$ cat src/rtl/dcache_victim_buffer_pkg.sv
// Shared definitions for the data-cache victim buffer.
// Holds the victim buffer FSM state type and the default entry count.
package cache_defs;

    localparam int VC_ENTRIES_DEFAULT = 4;

    typedef enum logic [2:0] {
        VC_IDLE       = 3'd0,
        VC_WB         = 3'd1,
        VC_FLUSH_SCAN = 3'd2,
        VC_FLUSH_WB   = 3'd3,
        VC_FLUSH_DONE = 3'd4
    } type_victim_states_e;

endpackage

$ cat src/rtl/dcache_victim_cam.sv
// Combinational address CAM for the victim buffer.
// Ports:
//   valid        per-entry valid bits
//   addr         per-entry line addresses
//   key          address to search for
//   match        key found in a valid entry
//   match_onehot one-hot vector of matching entries
//   match_idx    index of the (lowest) matching entry
//   free_any     at least one entry is invalid
//   free_idx     lowest-index invalid entry
module dcache_victim_cam
    import cache_defs::*;
#(
    parameter int ENTRIES   = VC_ENTRIES_DEFAULT,
    parameter int ADDR_BITS = 26,
    localparam int IDX_W    = $clog2(ENTRIES)
) (
    input  logic [ENTRIES-1:0]                valid,
    input  logic [ENTRIES-1:0][ADDR_BITS-1:0] addr,
    input  logic [ADDR_BITS-1:0]              key,
    output logic                              match,
    output logic [ENTRIES-1:0]                match_onehot,
    output logic [IDX_W-1:0]                  match_idx,
    output logic                              free_any,
    output logic [IDX_W-1:0]                  free_idx
);

    genvar gi;
    generate
        for (gi = 0; gi < ENTRIES; gi++) begin : g_cmp
            assign match_onehot[gi] = valid[gi] && (addr[gi] == key);
        end
    endgenerate

    // Scanning downward lets the lowest index win both encoders.
    always_comb begin
        match     = |match_onehot;
        free_any  = ~&valid;
        match_idx = '0;
        free_idx  = '0;
        for (int i = ENTRIES - 1; i >= 0; i--) begin
            if (match_onehot[i]) match_idx = IDX_W'(i);
            if (!valid[i])       free_idx  = IDX_W'(i);
        end
    end

endmodule

$ cat src/rtl/dcache_victim_buffer.sv
// Fully-associative victim buffer beside the write-back dcache.
// Ports:
//   clk, rst                      clock, synchronous active-high reset
//   ins_req_i/addr/data/dirty     insert of an evicted line
//   lookup_req_i/lookup_addr_i    lookup, answered one cycle later
//   take_i                        consume the entry of the last hit
//   victim_hit_o/hit_data_o/hit_dirty_o  registered lookup result
//   busy_o                        inserts are refused
//   wb_req_o/wb_addr_o/wb_data_o/wb_ack_i  write-back to data memory
//   flush_i/flush_done_o          flush walk request and completion pulse
//   count_o                       number of valid entries
module dcache_victim_buffer
    import cache_defs::*;
#(
    parameter int VC_ENTRIES     = VC_ENTRIES_DEFAULT,
    parameter int LINE_ADDR_BITS = 26,
    parameter int LINE_BITS      = 128,
    localparam int IDX_W         = $clog2(VC_ENTRIES),
    localparam int CNT_W         = $clog2(VC_ENTRIES) + 1
) (
    input  logic                      clk,
    input  logic                      rst,
    input  logic                      ins_req_i,
    input  logic [LINE_ADDR_BITS-1:0] ins_addr_i,
    input  logic [LINE_BITS-1:0]      ins_data_i,
    input  logic                      ins_dirty_i,
    input  logic                      lookup_req_i,
    input  logic [LINE_ADDR_BITS-1:0] lookup_addr_i,
    input  logic                      take_i,
    output logic                      victim_hit_o,
    output logic [LINE_BITS-1:0]      hit_data_o,
    output logic                      hit_dirty_o,
    output logic                      busy_o,
    output logic                      wb_req_o,
    output logic [LINE_ADDR_BITS-1:0] wb_addr_o,
    output logic [LINE_BITS-1:0]      wb_data_o,
    input  logic                      wb_ack_i,
    input  logic                      flush_i,
    output logic                      flush_done_o,
    output logic [CNT_W-1:0]          count_o
);

    logic [VC_ENTRIES-1:0]                     valid_reg;
    logic [VC_ENTRIES-1:0]                     dirty_reg;
    logic [VC_ENTRIES-1:0][LINE_ADDR_BITS-1:0] addr_reg;
    logic [LINE_BITS-1:0]                      data_reg [VC_ENTRIES];

    type_victim_states_e       state_reg;
    logic [IDX_W-1:0]          rep_ptr_reg;
    logic [IDX_W-1:0]          scan_idx_reg;
    logic                      flush_pend_reg;
    logic                      hit_reg;
    logic [IDX_W-1:0]          hit_idx_reg;
    logic [LINE_BITS-1:0]      hit_data_reg;
    logic                      hit_dirty_reg;
    logic [LINE_ADDR_BITS-1:0] wb_addr_reg;
    logic [LINE_BITS-1:0]      wb_data_reg;

    logic                  ins_match, ins_free_any;
    logic [IDX_W-1:0]      ins_match_idx, ins_free_idx;
    logic [VC_ENTRIES-1:0] ins_onehot_unused;
    logic                  lk_match;
    logic [IDX_W-1:0]      lk_match_idx;
    logic [VC_ENTRIES-1:0] lk_onehot_unused;
    logic                  lk_free_any_unused;
    logic [IDX_W-1:0]      lk_free_idx_unused;

    dcache_victim_cam #(.ENTRIES(VC_ENTRIES), .ADDR_BITS(LINE_ADDR_BITS)) u_ins_cam (
        .valid(valid_reg), .addr(addr_reg), .key(ins_addr_i),
        .match(ins_match), .match_onehot(ins_onehot_unused), .match_idx(ins_match_idx),
        .free_any(ins_free_any), .free_idx(ins_free_idx)
    );

    dcache_victim_cam #(.ENTRIES(VC_ENTRIES), .ADDR_BITS(LINE_ADDR_BITS)) u_lk_cam (
        .valid(valid_reg), .addr(addr_reg), .key(lookup_addr_i),
        .match(lk_match), .match_onehot(lk_onehot_unused), .match_idx(lk_match_idx),
        .free_any(lk_free_any_unused), .free_idx(lk_free_idx_unused)
    );

    logic             ins_fire, take_fire, ins_replace, ins_displace;
    logic [IDX_W-1:0] ins_idx;
    logic             ins_dirty_new;
    logic             lk_block, lk_bypass, lk_clobbered, lk_taken, hit_next;
    logic             scan_last;
    logic [CNT_W-1:0] count_next;

    always_comb begin
        ins_fire      = ins_req_i && (state_reg == VC_IDLE);
        take_fire     = take_i && hit_reg;
        ins_replace   = ins_fire && !ins_match && !ins_free_any;
        ins_idx       = ins_match ? ins_match_idx : (ins_free_any ? ins_free_idx : rep_ptr_reg);
        ins_displace  = ins_replace && valid_reg[rep_ptr_reg] && dirty_reg[rep_ptr_reg];
        ins_dirty_new = ins_dirty_i || (ins_match && dirty_reg[ins_match_idx]);
        scan_last     = (scan_idx_reg == IDX_W'(VC_ENTRIES - 1));

        // Lookups see the state as it will be after this cycle's take and insert:
        // the inserted line is forwarded, and a taken or overwritten entry misses.
        lk_block     = (state_reg == VC_FLUSH_SCAN) || (state_reg == VC_FLUSH_WB) ||
                       (state_reg == VC_FLUSH_DONE) || ((state_reg == VC_IDLE) && flush_i);
        lk_bypass    = ins_fire && (lookup_addr_i == ins_addr_i);
        lk_clobbered = ins_fire && (ins_idx == lk_match_idx);
        lk_taken     = take_fire && (hit_idx_reg == lk_match_idx);
        hit_next     = lookup_req_i && !lk_block &&
                       (lk_bypass || (lk_match && !lk_clobbered && !lk_taken));

        count_next = '0;
        for (int i = 0; i < VC_ENTRIES; i++) begin
            count_next = count_next + CNT_W'(valid_reg[i]);
        end
    end

    // Line data behaves like RAM storage: no reset, write on insert only.
    always_ff @(posedge clk) begin
        if (ins_fire) data_reg[ins_idx] <= ins_data_i;
    end

    always_ff @(posedge clk) begin
        if (rst) begin
            valid_reg      <= '0;
            dirty_reg      <= '0;
            addr_reg       <= '0;
            state_reg      <= VC_IDLE;
            rep_ptr_reg    <= '0;
            scan_idx_reg   <= '0;
            flush_pend_reg <= 1'b0;
            hit_reg        <= 1'b0;
            hit_idx_reg    <= '0;
            hit_data_reg   <= '0;
            hit_dirty_reg  <= 1'b0;
            wb_addr_reg    <= '0;
            wb_data_reg    <= '0;
        end else begin
            hit_reg <= hit_next;
            if (hit_next) begin
                hit_idx_reg   <= lk_bypass ? ins_idx : lk_match_idx;
                hit_data_reg  <= lk_bypass ? ins_data_i : data_reg[lk_match_idx];
                hit_dirty_reg <= lk_bypass ? ins_dirty_new : dirty_reg[lk_match_idx];
            end else begin
                hit_data_reg  <= '0;
                hit_dirty_reg <= 1'b0;
            end

            // Take clears first; a same-cycle insert to that slot wins.
            if (take_fire) valid_reg[hit_idx_reg] <= 1'b0;
            if (ins_fire) begin
                valid_reg[ins_idx] <= 1'b1;
                dirty_reg[ins_idx] <= ins_dirty_new;
                addr_reg[ins_idx]  <= ins_addr_i;
            end
            if (ins_replace) rep_ptr_reg <= rep_ptr_reg + IDX_W'(1);

            case (state_reg)
                VC_IDLE: begin
                    if (ins_displace) begin
                        wb_addr_reg    <= addr_reg[rep_ptr_reg];
                        wb_data_reg    <= data_reg[rep_ptr_reg];
                        flush_pend_reg <= flush_i;
                        state_reg      <= VC_WB;
                    end else if (flush_i) begin
                        scan_idx_reg <= '0;
                        state_reg    <= VC_FLUSH_SCAN;
                    end
                end
                VC_WB: begin
                    if (flush_i) flush_pend_reg <= 1'b1;
                    if (wb_ack_i) begin
                        if (flush_pend_reg || flush_i) begin
                            flush_pend_reg <= 1'b0;
                            scan_idx_reg   <= '0;
                            state_reg      <= VC_FLUSH_SCAN;
                        end else begin
                            state_reg <= VC_IDLE;
                        end
                    end
                end
                VC_FLUSH_SCAN: begin
                    valid_reg[scan_idx_reg] <= 1'b0;
                    if (valid_reg[scan_idx_reg] && dirty_reg[scan_idx_reg]) begin
                        wb_addr_reg <= addr_reg[scan_idx_reg];
                        wb_data_reg <= data_reg[scan_idx_reg];
                        state_reg   <= VC_FLUSH_WB;
                    end else if (scan_last) begin
                        state_reg <= VC_FLUSH_DONE;
                    end else begin
                        scan_idx_reg <= scan_idx_reg + IDX_W'(1);
                    end
                end
                VC_FLUSH_WB: begin
                    if (wb_ack_i) begin
                        if (scan_last) begin
                            state_reg <= VC_FLUSH_DONE;
                        end else begin
                            scan_idx_reg <= scan_idx_reg + IDX_W'(1);
                            state_reg    <= VC_FLUSH_SCAN;
                        end
                    end
                end
                VC_FLUSH_DONE: begin
                    rep_ptr_reg <= '0;
                    state_reg   <= VC_IDLE;
                end
                default: state_reg <= VC_IDLE;
            endcase
        end
    end

    assign victim_hit_o = hit_reg;
    assign hit_data_o   = hit_data_reg;
    assign hit_dirty_o  = hit_dirty_reg;
    assign busy_o       = (state_reg != VC_IDLE);
    assign wb_req_o     = (state_reg == VC_WB) || (state_reg == VC_FLUSH_WB);
    assign wb_addr_o    = wb_addr_reg;
    assign wb_data_o    = wb_data_reg;
    assign flush_done_o = (state_reg == VC_FLUSH_DONE);
    assign count_o      = count_next;

endmodule

$ cat config.mk
export PLATFORM = asap7
export DESIGN_NAME = dcache_victim_buffer
export DESIGN_NICKNAME = d
export VERILOG_FILES = /design/src/rtl/dcache_victim_buffer_pkg.sv /design/src/rtl/dcache_victim_cam.sv /design/src/rtl/dcache_victim_buffer.sv
export SDC_FILE = /design/constraint.sdc
export NUM_CORES = 2
export LEC_CHECK = 0
export ABC_AREA = 1
export BUFFER_PORTS_ARGS = -buffer_cell BUFx2_ASAP7_75t_R
export CAP_MARGIN = 20
export CORE_MARGIN = 1
export CORE_UTILIZATION = 65
export CORNER = TC
export DETAILED_ROUTE_END_ITERATION = 8
export GPL_TIMING_DRIVEN = 0
export HOLD_SLACK_MARGIN = 5.0
export PLACE_DENSITY_LB_ADDON = 0.12
export SLEW_MARGIN = 10
export SYNTH_ARGS = -nofsm -noshare
export SYNTH_HDL_FRONTEND = slang
export SYNTH_SLANG_ARGS = --single-unit
$ cat constraint.sdc
# times in ps, capacitances in fF
create_clock -name clk -period 1030 [get_ports clk]
set_input_delay 206 -clock clk [delete_from_list [all_inputs] [get_ports clk]]
set_output_delay 206 -clock clk [all_outputs]
set_load 1 [all_outputs]
* Yosys cells after proc, flatten, opt, wreduce, memory -nomap -nowiden *
Memory sizes are Yosys's and may differ from the RTL's. A register that Yosys moved wholly into a read port is not among the register bits.
Cells that the tools add are included.

storage, ports and cells
  memories kept = 1
  memory bits (writable) = 512
  input port bits = 188
  flip-flop bits (word level) = 406
  logic and storage cells = 197
  output and inout bits = 290

memory list
  name      depth  width  rd ports  clocked after Yosys merged registers in  wr ports  line                        RTL
  data_reg  4      128    3         2                                        1         dcache_victim_buffer.sv:46  logic [LINE_BITS-1:0] data_reg [VC_ENTRIES];

cells by class
  order comparisons = 9
  muxes and demuxes = 82
  bitwise operators = 6
  add/sub/neg operators = 5
  equal/unequal tests = 26
  reductions and logical operators = 52

operator list
  operator                                                    number
  two-way mux 128 bit                                         3
  one-hot mux 128 bit (2 select lines)                        1
  equality test 26 bit                                        9
  two-way mux 26 bit                                          5
  binary-select mux 26 bit (select 2 bit)                     2
  bitwise mux 104 bit                                         1
  two-way mux 2 bit                                           27
  demux 26 bit (select 2 bit)                                 1
  one-hot mux 26 bit (2 select lines)                         1
  logical AND 1 bit                                           27
  two-way mux 3 bit                                           7
  two-way mux 4 bit                                           5
  less-than comparator 2 x 3 -> 1 bit, second input constant  6
  two-way mux 1 bit                                           16
  != test 2 bit, second input constant                        7
  binary-select mux 1 bit (select 2 bit)                      6
  one-hot mux 3 bit (4 select lines)                          1
  AND 4 bit                                                   2
  inverter 4 bit                                              2
  one-hot mux 2 bit (4 select lines)                          1
  AND reduction 4 bit                                         2
  OR reduction 4 bit                                          2
  logical OR 1 bit                                            7
  AND reduction 7 bit                                         1
  other kinds (26)                                            38

* Logic depth before layout (Yosys ltp) *
  word-level depth = 16
  depth in mapped cells = 21
  depth with buffers taken out = 18

* By module *
A second synthesis with hierarchy kept.

second synthesis, totals
  cells, all modules = 7598
  area total of the unflattened synthesis = 862.290 µm²

by module, submodules not included
  module                seq. area each (µm²)  times used  area each (µm²)  cells each
  dcache_victim_buffer  268.855               1           787.991          6898
  dcache_victim_cam     0.000                 2           37.150           350

* Worst setup path after synthesis *
No wires, ideal clock.

  path type = input-to-reg
  from = in lookup_addr_i[18]
  to = reg hit_data_reg[0] (netlist: hit_data_o[0])
  slack = 449.5 ps
  arrival = 560.4 ps
  path buffers = 4
  required time = 1009.9 ps
  stages on the path = 18
  setup time = 20.1 ps
  cells stage by stage = BUFx3 > BUFx6f > NOR2x1 > NOR2x1 > AND2x2 > AND2x2 > AND2x4 > NAND2x1 > NOR2x1 > NOR2x1 > NOR2x1 > OAI21x1 > NAND2x1 > AOI21x1 > NAND2x2 > BUFx12f > BUFx12f > NOR2x2

between the ends
  cells in the longest elaborated chain, start to end = 15
  elaborated cells on any way between the ends = 29
  those cells by class = eq/ne (7); mux (5); bitwise (1); reduce/logical (15); memory (1)

RTL lines
  item                                 line                         RTL
  from (decl)                          dcache_victim_buffer.sv:28   input logic [LINE_ADDR_BITS-1:0] lookup_addr_i,
  equality test 26 bit                 dcache_victim_cam.sv:31      assign match_onehot[gi] = valid[gi] && (addr[gi] == key);
  logical AND 1 bit                    dcache_victim_cam.sv:31
  two-way mux 2 bit (4 in series)      dcache_victim_cam.sv:42      if (match_onehot[i]) match_idx = IDX_W'(i);
  equality test 2 bit                  dcache_victim_buffer.sv:101  lk_clobbered = ins_fire && (ins_idx == lk_match_idx);
  logical AND 1 bit                    dcache_victim_buffer.sv:101
  zero test 1 bit                      dcache_victim_buffer.sv:104  (lk_bypass || (lk_match && !lk_clobbered && !lk_taken));
  logical AND 1 bit (2 in series)      dcache_victim_buffer.sv:104
  logical OR 1 bit                     dcache_victim_buffer.sv:104
  logical AND 1 bit                    dcache_victim_buffer.sv:103  hit_next = lookup_req_i && !lk_block &&
  inverter 1 bit (no source line)      --
  OR reduction 2 bit (no source line)  --
  to (signal assigned)                 dcache_victim_buffer.sv:136  hit_data_reg <= lk_bypass ? ins_data_i : data_reg[lk_match_idx];
  to (decl)                            dcache_victim_buffer.sv:54   logic [LINE_BITS-1:0] hit_data_reg;

Several ways; a longest one is shown, not always the timed one.
A chain may end at the register's enable or synchronous reset.

* Worst setup path in the final report *
  from = in lookup_addr_i[22]
  to = reg hit_data_reg[54] (netlist: hit_data_o[54])

The elaborated chain is that of the path after synthesis.

==> summary.txt <==
LOGIC SYNTHESIS
-------------------------------------------------------------------------------------------------
Post-synthesis area per instance                                                       0.116 um^2
Proportion of netlist area held by the largest area contributor                             0.288
Seq/Total Area, Yosys                                                                       0.288
Total standard cell area after synthesis                                                 933 um^2
Number of synthesis warnings                                                                    1
Proportion of register bits with asynchronous set or reset after synthesis                      0
Synth Flop Type                                                                      DFFHQNx1_ASAP7_75t_R
Largest cells by area after synthesis                                                DFFHQNx1_ASAP7_75t_R (29%), NAND2x1_ASAP7_75t_R (10%), OA21x2_ASAP7_75t_R (8.5%), AO21x1_ASAP7_75t_R (7.8%), NOR2x1_ASAP7_75t_R (6.9%)
Cell type with the highest aggregate area in the netlist                             DFFHQNx1_ASAP7_75t_R
Number of distinct library cell variants in the gate-level netlist after synthesis             42
Synthesized Nets                                                                            8,211
#FFs+latches synth                                                                            922
Cells after Synth                                                                           8,023

SETUP PATH
-------------------------------------------------------------------------------------------------
Depth of the critical timing path with buffers and inverters included                          19
R2r endpoint                                                                         hit_data_o[54]
CP most frequent cell                                                                NAND2x1_ASAP7_75t_R
Critical Path Sink Type                                                                  register
Count of buffer and inverter cells on the critical path                                         4
Beginning of the critical path                                                       lookup_addr_i[22]
CP max FO                                                                                      10
Internal reg-to-reg setup slack                                                            434 ps
Slowest stage cell on the critical path                                              NAND2x1_ASAP7_75t_R
WP data arrival                                                                            729 ps
Worst-case reg-to-reg path depth                                                               18
Critical path type                                                                   input port to register
Top cell family by delay on the critical path                                        simple AND/OR/NAND/NOR gates
Reg-to-Reg Start                                                                     addr_reg[30]
Ordered cell list for the critical path                                              BUFx2, BUFx4f, NOR2x1, NOR2x1, NAND2x1, NOR2x1, NAND2x1, NOR2x1, NAND2x1, OAI21x1, NAND2x1, AOI21x1, OAI21x1, NAND2x1, AOI21x1, NAND2x2, BUFx12f, BUFx12f, NOR2x2
Worst stage delay on the critical path                                                      60 ps
Worst Setup Start Kind                                                                 input port
Required arrival time at the worst endpoint                                               1121 ps
Critical path destination                                                            hit_data_o[54]

OUTCOME
-------------------------------------------------------------------------------------------------
Status                                                                               finished, final reports clean

CELLS AND AREA
-------------------------------------------------------------------------------------------------
Core occupancy in the finished layout                                                       0.703
N_diodes                                                                                        0
Filler instances                                                                            8,025
Count of nets after finishing                                                               8,711
Layout area overhead                                                                        6.97%
Share of cells above drive strength 1                                                       0.293
Number of flip-flops under the largest register name                                          512

CTS
-------------------------------------------------------------------------------------------------
CTS-repair resized insts                                                                        0
Number of sinks on the clock net                                                              922
Quantity of hold-fixing buffers added after cts                                                 0
Number of levels in the clock H-tree                                                            2
Register clock-pin slew on the reported worst setup and hold paths                          17 ps
Buffers inserted during post-CTS setup optimization                                             0
Root buf cell                                                                        BUFx8_ASAP7_75t_R
Inserted Clock Buffers                                                                         51
Worst-skew pair later-pin latency                                                          116 ps
Clock Path Buffers                                                                              3
TritonCTS clock tree                                                                         done

FLOORPLANNING
-------------------------------------------------------------------------------------------------
Initial core utilization                                                                    0.657
Vertical die dimension                                                                    39.9 um
Horizontal extent of the die                                                              39.9 um
Core area                                                                               1420 um^2
DIE AREA                                                                                1590 um^2
Top-level I/O count                                                                           478
Placement Rows                                                                                139

GLOBAL ROUTING
-------------------------------------------------------------------------------------------------
Largest net degree at the start of global routing                                              24
Global-route wire length before repair                                                    41.9 mm
GRT Resource Usage Total                                                                    0.218
Number of global-route vias before repair                                                  68,000
Global route total overflow                                                                     0

ROUTING
-------------------------------------------------------------------------------------------------
Number of vias in the routed layout                                                        78,300
Avg Vias per Cell                                                                            8.78
Avg WL per Cell                                                                           3.39 um
Detailed Route Iter0 Violations                                                             2,252
Routed M3 length                                                                          14.1 mm
Drt total wl                                                                              30.2 mm
TritonRoute pass-1 iters                                                                        5
DRC violation count after routing                                                               0
Wire length the detailed router placed on M2                                              8.89 mm
Post-DRT Antenna Nets                                                                           0
M4 wire len                                                                               5.27 mm

PWR
-------------------------------------------------------------------------------------------------
Total design power                                                                        4.37 mW
Switching power summed over all nets                                                      1.64 mW
Clock power frac                                                                            0.189
Static Leak                                                                                933 nW
Power Internal                                                                            2.73 mW
VDD IR max                                                                                2.47 mV
P per Cell Area                                                                      4380 nW/um^2
Sw Share                                                                                    0.375
Portion of total power attributed to sequential cells                                       0.377
Comb pwr share                                                                              0.435

TIMING
-------------------------------------------------------------------------------------------------
Worst Max-Slew Pin Slew                                                                    123 ps
Maximum clock frequency                                                                  1.57 GHz
Final total negative setup slack                                                             0 ps
Final Critical Period                                                                      638 ps
Final Hold Violating Endpoints                                                                  0
Fin Clk Skew                                                                              15.6 ps
RSZ-0062 raised after global routing                                                           no
Max transition margin                                                                       0.615
Share of the cycle needed by the critical path after routing                                0.620
Number of max-slew violations in the final report                                               0
Setup Viol. Count Final                                                                         0

PLACED DESIGN
-------------------------------------------------------------------------------------------------
Final estimated routing congestion in global placement                                      0.717
Half-perimeter wire length after detailed placement                                       22.6 mm
Count of input and output buffers                                                             447

FLOW RUN
-------------------------------------------------------------------------------------------------
# Max-Cap Violations                                                                            0

WORST HOLD PATH
-------------------------------------------------------------------------------------------------
Hold crit path type                                                                  register to register

-- worst min-delay path by stage --
stage	slack, ps	cells after the start	start	end
final	58	1	wb_data_o[87]	wb_data_o[87]
after global routing	60	1	wb_data_o[32]	wb_data_o[32]
after CTS	59	1	wb_addr_o[22]	wb_addr_o[22]
after detailed placement	58	1	wb_data_o[90]	wb_data_o[90]
after global placement	58	1	wb_data_o[66]	wb_data_o[66]
after floorplan	56	1	wb_addr_o[24]	wb_addr_o[24]
-- routing by layer --
metal  vias up  part of all wire  global-route usage
M1       27700                 -                   -
M2       41300              0.29               0.464
M3        8029              0.47               0.439
M4        1205              0.17              0.0853
M5          64             0.060              0.0753
M6           4            0.0025            0.000971
M7           -           0.00066             0.00126
-- synth_stat cells, drive strengths merged (77+ instances only) --
| cell type | n |
|---|---|
| NOR2 | 849 |
| BUF | 726 |
| NAND2 | 1085 |
| AO221 | 260 |
| AO22 | 139 |
| AOI211 | 146 |
| AOI21 | 77 |
| AO21 | 835 |
| DFFHQN | 922 |
| XOR2 | 95 |
| AND3 | 435 |
| OA21 | 777 |
| INV | 942 |
| OAI21 | 340 |
-- cells by family (layout without fill, tap and decap cells) --
kind of cell	after synthesis	count (layout)	share of synthesized area
buf+inv	1668	2207	0.108
flops	922	922	0.288
xor+xnor	169	169	0.0291
compound gates	2702	2702	0.321
simple gates	2562	2562	0.253
-- layout make-up --
class | count | area (um^2) | share of cell area
plain buffers | 726 | 59.8 | 0.0599
clock buffers | 82 | 21.0 | 0.0210
clock inverters | 10 | 1.27 | 0.00127
inverters | 942 | 41.4 | 0.0415
multi-input cells | 5433 | 563 | 0.564
flip-flops and latches | 922 | 269 | 0.269
well taps | 348 | 10.1 | 0.0102
repair buffers | 447 | 32.6 | 0.0327
-- metrics by stage --
stage | instances | hold WS, ps | worst slack [ps] | instance area [um^2]
after global routing | 8910 | 60.1 | 396 | 998
after global placement | 8818 | 58.3 | 308 | 975
after CTS | 8910 | 58.9 | 425 | 998
after floorplan | 8023 | 56.3 | 449 | 933
after detailed placement | 8818 | 58.0 | 303 | 975
final | 8910 | 57.8 | 392 | 998
-- power groups by stage --
stage               sequential [mW]  clock [mW]  combinational (mW)
finish                         1.65       0.825                1.90
global route                   1.66       0.848                1.95
CTS                            1.65       0.817                1.86
detailed placement             1.68           0                1.85
global placement               1.68           0                1.83
floorplan                      1.65           0                1.58
-- placed cells by master (no fill, tap or decap), types with 46 or more instances in the layout --
cell / n
NAND2x1_ASAP7_75t_R: 1076
BUFx2_ASAP7_75t_R: 1000
INVx1_ASAP7_75t_R: 928
DFFHQNx1_ASAP7_75t_R: 922
AO21x1_ASAP7_75t_R: 835
OA21x2_ASAP7_75t_R: 777
NOR2x1_ASAP7_75t_R: 739
AND3x1_ASAP7_75t_R: 434
OAI21x1_ASAP7_75t_R: 340
AO221x1_ASAP7_75t_R: 260
AOI211x1_ASAP7_75t_R: 146
AO22x1_ASAP7_75t_R: 139
BUFx3_ASAP7_75t_R: 122
NOR2x2_ASAP7_75t_R: 110
XOR2x2_ASAP7_75t_R: 94
AOI21x1_ASAP7_75t_R: 77
AND2x2_ASAP7_75t_R: 74
XNOR2x2_ASAP7_75t_R: 73
OA211x2_ASAP7_75t_R: 67
BUFx16f_ASAP7_75t_R: 46
(Power assumes the default switching activity.)
